--- src/rtl/cam_alloc_ctrl_pkg.sv ---
// Shared defaults for the CAM allocation controller.
// Every width inside the block is derived from these parameters.
package cam_alloc_ctrl_pkg;
    localparam int DEFAULT_NUM_ENTRIES = 4;
    localparam int DEFAULT_KEY_WIDTH   = 32;
endpackage

--- src/rtl/oh_to_idx.sv ---
// One-hot to binary index encoder.
// An all-zero input encodes to index 0.
module oh_to_idx #(
    parameter int NUM_ENTRIES = 4,
    parameter int INDEX_WIDTH = $clog2(NUM_ENTRIES)
) (
    input  logic [NUM_ENTRIES-1:0] oh,
    output logic [INDEX_WIDTH-1:0] idx
);
    always_comb begin
        idx = '0;
        for (int i = 0; i < NUM_ENTRIES; i++) begin
            if (oh[i]) idx = idx | INDEX_WIDTH'(i);
        end
    end
endmodule

--- src/rtl/cam_alloc_ctrl.sv ---
// Allocation controller for an external CAM: picks insert slots (hit, free, round-robin victim),
// removes keys on invalidate, and walks every entry on flush.
module cam_alloc_ctrl
    import cam_alloc_ctrl_pkg::*;
#(
    parameter int NUM_ENTRIES = DEFAULT_NUM_ENTRIES,
    parameter int KEY_WIDTH   = DEFAULT_KEY_WIDTH,
    parameter int INDEX_WIDTH = $clog2(NUM_ENTRIES)
) (
    input  logic                   clk,
    input  logic                   reset,
    input  logic                   insert_en,
    input  logic [KEY_WIDTH-1:0]   insert_key,
    output logic                   insert_ready,
    input  logic                   invalidate_en,
    input  logic [KEY_WIDTH-1:0]   invalidate_key,
    output logic                   invalidate_ready,
    input  logic                   flush_en,
    output logic                   busy,
    output logic                   done_valid,
    output logic [INDEX_WIDTH-1:0] done_idx,
    output logic                   done_hit,
    output logic                   flush_done,
    output logic [KEY_WIDTH-1:0]   cam_lookup_key,
    input  logic                   cam_lookup_hit,
    input  logic [INDEX_WIDTH-1:0] cam_lookup_idx,
    output logic                   cam_update_en,
    output logic [KEY_WIDTH-1:0]   cam_update_key,
    output logic [INDEX_WIDTH-1:0] cam_update_idx,
    output logic                   cam_update_valid
);
    typedef enum logic {IDLE, FLUSH} state_t;

    state_t                 state, state_nxt;
    logic [NUM_ENTRIES-1:0] valid_q;
    logic [INDEX_WIDTH-1:0] victim_q, flush_cnt_q;
    logic [NUM_ENTRIES-1:0] free_oh;
    logic [INDEX_WIDTH-1:0] free_idx, ins_idx;
    logic                   idle, any_free, ins_acc, inv_acc, flush_acc, evict, flush_last;

    // Gating with reset keeps the update port quiet while reset is held.
    assign idle             = (state == IDLE) && !reset;
    assign busy             = (state == FLUSH);
    assign invalidate_ready = idle && !flush_en;
    assign insert_ready     = invalidate_ready && !invalidate_en;
    assign inv_acc          = invalidate_en && invalidate_ready;
    assign ins_acc          = insert_en && insert_ready;
    assign flush_acc        = flush_en && idle;
    assign flush_last       = busy && (flush_cnt_q == INDEX_WIDTH'(NUM_ENTRIES - 1));

    assign cam_lookup_key = invalidate_en ? invalidate_key : insert_key;

    // Lowest clear valid bit, isolated as a one-hot vector.
    assign free_oh  = ~valid_q & (valid_q + NUM_ENTRIES'(1));
    assign any_free = ~&valid_q;

    oh_to_idx #(
        .NUM_ENTRIES(NUM_ENTRIES),
        .INDEX_WIDTH(INDEX_WIDTH)
    ) u_free_enc (
        .oh (free_oh),
        .idx(free_idx)
    );

    assign ins_idx = cam_lookup_hit ? cam_lookup_idx : (any_free ? free_idx : victim_q);
    assign evict   = ins_acc && !cam_lookup_hit && !any_free;

    always_comb begin
        state_nxt        = state;
        cam_update_en    = 1'b0;
        cam_update_key   = '0;
        cam_update_idx   = '0;
        cam_update_valid = 1'b0;
        if (busy && !reset) begin
            cam_update_en  = 1'b1;
            cam_update_idx = flush_cnt_q;
            if (flush_last) state_nxt = IDLE;
        end else if (flush_acc) begin
            state_nxt = FLUSH;
        end else if (inv_acc) begin
            cam_update_en  = cam_lookup_hit;
            cam_update_key = invalidate_key;
            cam_update_idx = cam_lookup_idx;
        end else if (ins_acc) begin
            cam_update_en    = 1'b1;
            cam_update_key   = insert_key;
            cam_update_idx   = ins_idx;
            cam_update_valid = 1'b1;
        end
    end

    always_ff @(posedge clk or posedge reset) begin
        if (reset) begin
            state       <= IDLE;
            valid_q     <= '0;
            victim_q    <= '0;
            flush_cnt_q <= '0;
            flush_done  <= 1'b0;
            done_valid  <= 1'b0;
            done_idx    <= '0;
            done_hit    <= 1'b0;
        end else begin
            state      <= state_nxt;
            flush_done <= flush_last;
            if (cam_update_en) valid_q[cam_update_idx] <= cam_update_valid;
            flush_cnt_q <= busy ? flush_cnt_q + INDEX_WIDTH'(1) : '0;
            if (flush_last) victim_q <= '0;
            else if (evict) victim_q <= victim_q + INDEX_WIDTH'(1);
            done_valid <= ins_acc || inv_acc;
            done_hit   <= (ins_acc || inv_acc) && cam_lookup_hit;
            if (inv_acc) done_idx <= cam_lookup_hit ? cam_lookup_idx : '0;
            else if (ins_acc) done_idx <= ins_idx;
            else done_idx <= '0;
        end
    end
endmodule

--- config.mk ---
export PLATFORM = ihp-sg13g2
export DESIGN_NAME = cam_alloc_ctrl
export DESIGN_NICKNAME = d
export VERILOG_FILES = /design/src/rtl/cam_alloc_ctrl_pkg.sv /design/src/rtl/oh_to_idx.sv /design/src/rtl/cam_alloc_ctrl.sv
export SDC_FILE = /design/constraint.sdc
export NUM_CORES = 1
export LEC_CHECK = 0
export BUFFER_PORTS_ARGS = -buffer_cell sg13g2_buf_2
export CAP_MARGIN = 20
export CORE_MARGIN = 20
export CORE_UTILIZATION = 37
export DETAILED_ROUTE_END_ITERATION = 6
export HOLD_SLACK_MARGIN = 0.15
export PLACE_DENSITY_LB_ADDON = 0.3
export SLEW_MARGIN = 5
export SYNTH_ARGS = -nofsm -noshare
export SYNTH_HDL_FRONTEND = slang
export SYNTH_SLANG_ARGS = --single-unit
--- constraint.sdc ---
create_clock -name clk -period 1.3 [get_ports clk]
set_input_delay 0.325 -clock clk [delete_from_list [all_inputs] [get_ports clk]]
set_output_delay 0.325 -clock clk [all_outputs]
set_load 0.05 [all_outputs]
Yosys cells after proc, flatten, opt, wreduce, memory -nomap -nowiden
Index checks and enable logic that the tools add are counted.

storage, ports and cells
  bits in registers = 14
  input bits = 72
  output and inout port bits = 76
  logic and storage cells = 71

cells by class
  add/sub/neg operators = 3
  magnitude comparators = 2
  equal/unequal tests = 2
  muxes and demuxes = 32
  bitwise gates (word level) = 3
  reduce and logical (&&, ||, !) cells = 21

operators with widths
  operator               number
  $mux W32               5
  $mux W2                13
  $logic_and A1 B1 Y1    12
  $mux W1                12
  $add A2 B1 Y2 const B  2
  $add A4 B1 Y4 const B  1
  $and A4 B4 Y4          1
  $bwmux W4              1
  $logic_not A1 Y1       4
  $not A4 Y4             1
  $reduce_and A4 Y1      1
  $reduce_bool A2 Y1     2
  $lt A2 B3 Y1 const B   1
  $demux W1 S2           1
  $eq A2 B2 Y1 const B   1
  $ge A2 B1 Y1 const B   1
  $ne A2 B2 Y1 const B   1
  $reduce_and A2 Y1      1
  $logic_or A1 B1 Y1     1
  $not A1 Y1             1

Logic depth before layout (Yosys ltp)
  depth after elaboration = 16
  gate-level depth with buffers = 8
  mapped depth without buffers = 7

By module
From an unflattened synthesis, not the netlist that was laid out.

second synthesis, totals
  cell total of the unflattened synthesis = 194
  area total of the unflattened synthesis = 2606.1 um^2

modules (own cells, without submodules)
  module          instances  cells each  area each (um^2)  seq. area each (um^2)
  cam_alloc_ctrl  1          192         2587.9            685.8
  oh_to_idx       1          2           18.1              0.0

Least setup slack after synthesis
Ideal clock, no wire load.

  path kind = reg-to-output
  from = register state (netlist: busy)
  to = output cam_update_key[25]
  data arrival time = 1465 ps
  required time = 975 ps
  path slack = -490 ps
  stages on the path, launching flop included = 8
  buffers on the path = 2
  cells stage by stage = dfrbpq_1 -> nor3_2 -> nand2_2 -> inv_4 -> buf_2 -> buf_2 -> a22oi_1 -> inv_1

on the way
  longest elaborated chain between the ends = 9
  elaborated cells on any way between the ends = 12

RTL lines
  element                   line                   RTL
  start: declaration        cam_alloc_ctrl.sv:34   state_t state, state_nxt;
  start signal: assignment  cam_alloc_ctrl.sv:103  state <= state_nxt;
  $not A1 Y1 (*)            cam_alloc_ctrl.sv:42   assign idle = (state == IDLE) && !reset;
  $logic_and A1 B1 Y1 (*)   cam_alloc_ctrl.sv:42
  $logic_and A1 B1 Y1 (*)   cam_alloc_ctrl.sv:44   assign invalidate_ready = idle && !flush_en;
  net invalidate_ready      cam_alloc_ctrl.sv:17   output logic invalidate_ready,
  $logic_and A1 B1 Y1       cam_alloc_ctrl.sv:45   assign insert_ready = invalidate_ready && !invalidate_en;
  $logic_and A1 B1 Y1       cam_alloc_ctrl.sv:47   assign ins_acc = insert_en && insert_ready;
  $mux W32                  cam_alloc_ctrl.sv:84   end else if (ins_acc) begin
  $mux W32 (*)              cam_alloc_ctrl.sv:80   end else if (inv_acc) begin
  $mux W32 (*)              cam_alloc_ctrl.sv:78   end else if (flush_acc) begin
  $mux W32 (*)              cam_alloc_ctrl.sv:74   if (busy && !reset) begin
  end: declaration          cam_alloc_ctrl.sv:28   output logic [KEY_WIDTH-1:0] cam_update_key,

Mark *: on every way through the listed nets, which the timed path passes. The rest lies on a longest branch.

Worst setup path after layout
  from = input reset
  to = output cam_update_key[15]

on the way
  longest elaborated chain between the ends = 9
  elaborated cells on any way between the ends = 12

RTL lines
  element                                line                  RTL
  start: declaration                     cam_alloc_ctrl.sv:11  input logic reset,
  $logic_not A1 Y1 (no source line) (*)  --
  $logic_and A1 B1 Y1                    cam_alloc_ctrl.sv:42
  $logic_and A1 B1 Y1                    cam_alloc_ctrl.sv:44
  $logic_and A1 B1 Y1                    cam_alloc_ctrl.sv:45
  $logic_and A1 B1 Y1                    cam_alloc_ctrl.sv:47
  $mux W32                               cam_alloc_ctrl.sv:84
  $mux W32                               cam_alloc_ctrl.sv:80
  $mux W32                               cam_alloc_ctrl.sv:78
  $mux W32 (*)                           cam_alloc_ctrl.sv:74

Every way passes the cells marked *; elsewhere a longest branch is shown, timed or not.

==> impl_metrics.ini <==
[status]
status = finished with violations
violations = setup timing

[sta]
tightest_slew_ns = 0.217
max_freq_ghz = 0.694
final_max_slew_viol_count = 0
slew_headroom_pct = 91.3
fin_crit_sh_pct = 111
fin_ws_ns = -0.141
drv_fanout = 0
hold_violations = 0
rsz0062_at_grt = yes
min_period_ns = 1.44
finClkSkew_ns = 0.000308
setup_violations = 33

[placed_design]
port-buffer-count = 147
dpl.hpwl_mm = 8.72
place_area_um2 = 4250
routabilityCongestion = 0.610

[setup_path]
crit_path_max_incr_delay_ns = 0.23
critPathLaunchType = input port
r2r_cells = 8
path_class = in2out
r2r_end = valid_q[2]
required_ns = 0.98
cp_common_cell = buf_8
path_cells = buf_16 > nor3_2 > and2_2 > buf_8 > a22oi_1 > inv_2 > buf_8
cp_max_fo = 8
rr_startpoint = busy
r2r_setup_slack_ns = 0.03
arrival_ns = 1.12
end_kind = primary output
critical_path.slowest_cell = and2_2

[grt]
antenna_found_initial = 0
grt_max_degree = 9
grt_use_total_pct = 9.39
gr-total-overflow = 0
grt_pass1_wl_mm = 16.0
grt_pass1_vias = 2073

[cells_and_area]
mostFrequentLayoutCell = buf_2
multi_input_area_um2 = 1620
register_area_um2 = 688
fillerInstances = 281
n_antenna_cell = 0
drive_above_1_share_pct = 54.4
fin_area_um2 = 5210
final_cell_mix = buf_2 (99), buf_8 (44), buf_1 (38)
postLayoutCoreUtil_pct = 78.1
area_growth_syn_to_layout_pct = 98.5
fin_nets = 461

[synth]
syn_avg_cell_area_um2 = 13.5
ys_seq_elements = 14
synth_xor_xnor_area_share_pct = 1.66
syn_nets = 266
synth_comb_area_leader = multiplexers
syn_inst = 194
synth_top_cell_by_area = dfrbpq_1
synthTopCellsByArea = dfrbpq_1 (26%), mux2_1 (26%), a22oi_1 (14%), inv_1 (8.1%), and2_1 (2.4%)
yosysUniqueCellTypes = 27
ys_warn_count = 1
synth_compound_area_share_pct = 19.4
synth_mux_area_share_pct = 25.6
synth_top_area_share_pct = 26.2
synth_seq_area_share_pct = 26.2
synth-simple-area-share_pct = 14.1
syn_area_um2 = 2620

[clocking]
cts_tree = done
cts_root_buffer = buf_4
cts_made_buffers = 3
path_clk_slew_ns = 0.05
clock_latency_ns = 0.17
cts_max_path_buffers = 2
htreeDepth = 1
clock-sinks = 14

[floorplan]
start_util_pct = 39.3
ios = 148
die-height_um = 124
die_area_um2 = 15400
nWellTaps = 0
die_w_um = 124
rows = 21
core_um2 = 6670

[power_and_ir_drop]
peakVddDrop_mv = 5.55
leakage_uw = 0.159
fin_total_pwr_uw = 1980
p_per_area_nw_per_um2 = 380

[routing]
vias = 2134
drc = 0
routed-wl-metal3_mm = 4.28
wl_metal2_mm = 6.45
drt_iter0_drc = 117
detail_route.wl_per_cell_um = 28.7
dr.pass1.iters = 4
finalWirelength_mm = 11.1
viasPerCell = 5.50
antenna_left = 0
wl_metal4_um = 404

[min_path]
worstHoldStart = flush_cnt_q[0]
hold_class = reg2reg
min_path_cells = 1
whs_endpoint = flush_cnt_q[0]

[run]
max_cap_violations = 0
[worst max-delay path by stage]
stage / startpoint / to / slack, ns / cells past startpoint
6_report: reset / cam_update_key[15] / -0.14 / 7
5_1_grt: busy / cam_update_key[15] / -0.21 / 6
4_1_cts: busy / cam_update_key[31] / -0.12 / 6
3_5_place_dp: flush_en / cam_update_key[11] / -0.25 / 7
3_3_place_gp: flush_en / cam_update_key[6] / -0.22 / 7
2_1_floorplan: flush_en / cam_update_key[25] / -0.24 / 7
[logic make-up after synthesis]
| group | count (synthesis) |
|---|---|
| xor+xnor | 3 |
| compound gates | 47 |
| flops | 14 |
| simple gates | 40 |
| mux | 37 |
| buf+inv | 53 |
[synthesized netlist by cell type]
| library cell | instances |
|---|---|
| nand3b_1 | 2 |
| buf_1 | 7 |
| nor2_1 | 7 |
| a21o_1 | 2 |
| nand4_1 | 2 |
| xnor2_1 | 2 |
| o21ai_1 | 5 |
| nand2_2 | 1 |
| nor3_1 | 1 |
| or3_1 | 1 |
| a22oi_1 | 33 |
| a221oi_1 | 3 |
| nor3_2 | 1 |
| dfrbpq_1 | 14 |
| or2_1 | 2 |
| and2_1 | 7 |
| inv_1 | 39 |
| buf_2 | 5 |
| buf_8 | 1 |
| inv_4 | 1 |
| nand3_1 | 2 |
| a21oi_1 | 4 |
| nand2_1 | 6 |
| nor2b_1 | 6 |
| and3_1 | 2 |
| mux2_1 | 37 |
| xor2_1 | 1 |
[sequential cells by signal, indices dropped and copies added, names as in the netlist]
signal / count
busy: 1
done_hit: 1
done_idx: 2
done_valid: 1
flush_cnt_q: 2
flush_done: 1
valid_q: 4
victim_q: 2
[cell type report]
| type | instances | area share, % |
|---|---|---|
| Timing Repair Buffer | 203 | 49.3 |
| Multi-Input combinational cell | 127 | 31.1 |
| Sequential cell | 14 | 13.2 |
| Inverter | 40 | 5.40 |
| Clock buffer | 4 | 0.976 |
[worst max-delay path: cells and delay by family]
kind,cells,cell delay [ns]
buf+inv,4,0.33
simple gates,2,0.38
compound gates,1,0.08
[per-layer routing]
layer | global-route usage (%) | share of wire [%]
Metal5 | 0 | 0
Metal4 | 0 | 3.6
Metal3 | 12.4 | 38
Metal2 | 27.0 | 58
[timing repair]
item,in CTS,in global routing
endpoints found under the setup margin,64,72
pin swaps,32,8
setup buffers,13,3
hold buffers,0,0
gates resized for setup,107,15
[power breakdown]
part	total [uW]	internal [uW]	switching (uW)
clock network	181	93.8	86.9
logic	1060	479	582
registers	735	697	38.2
total	1980	1270	707
[through the flow]
step	setup slack, ns	instances	hold WS [ns]	setup TNS (ns)
final	-0.141	388	0.295	-3.36
after global routing	-0.214	388	0.303	-5.67
after CTS	-0.116	389	0.296	-3.43
after detailed placement	-0.253	372	0.283	-8.16
after global placement	-0.224	372	0.288	-7.17
after floorplan	-0.244	194	0.262	-8.50
Note: power is estimated with default switching activity, not from simulation.
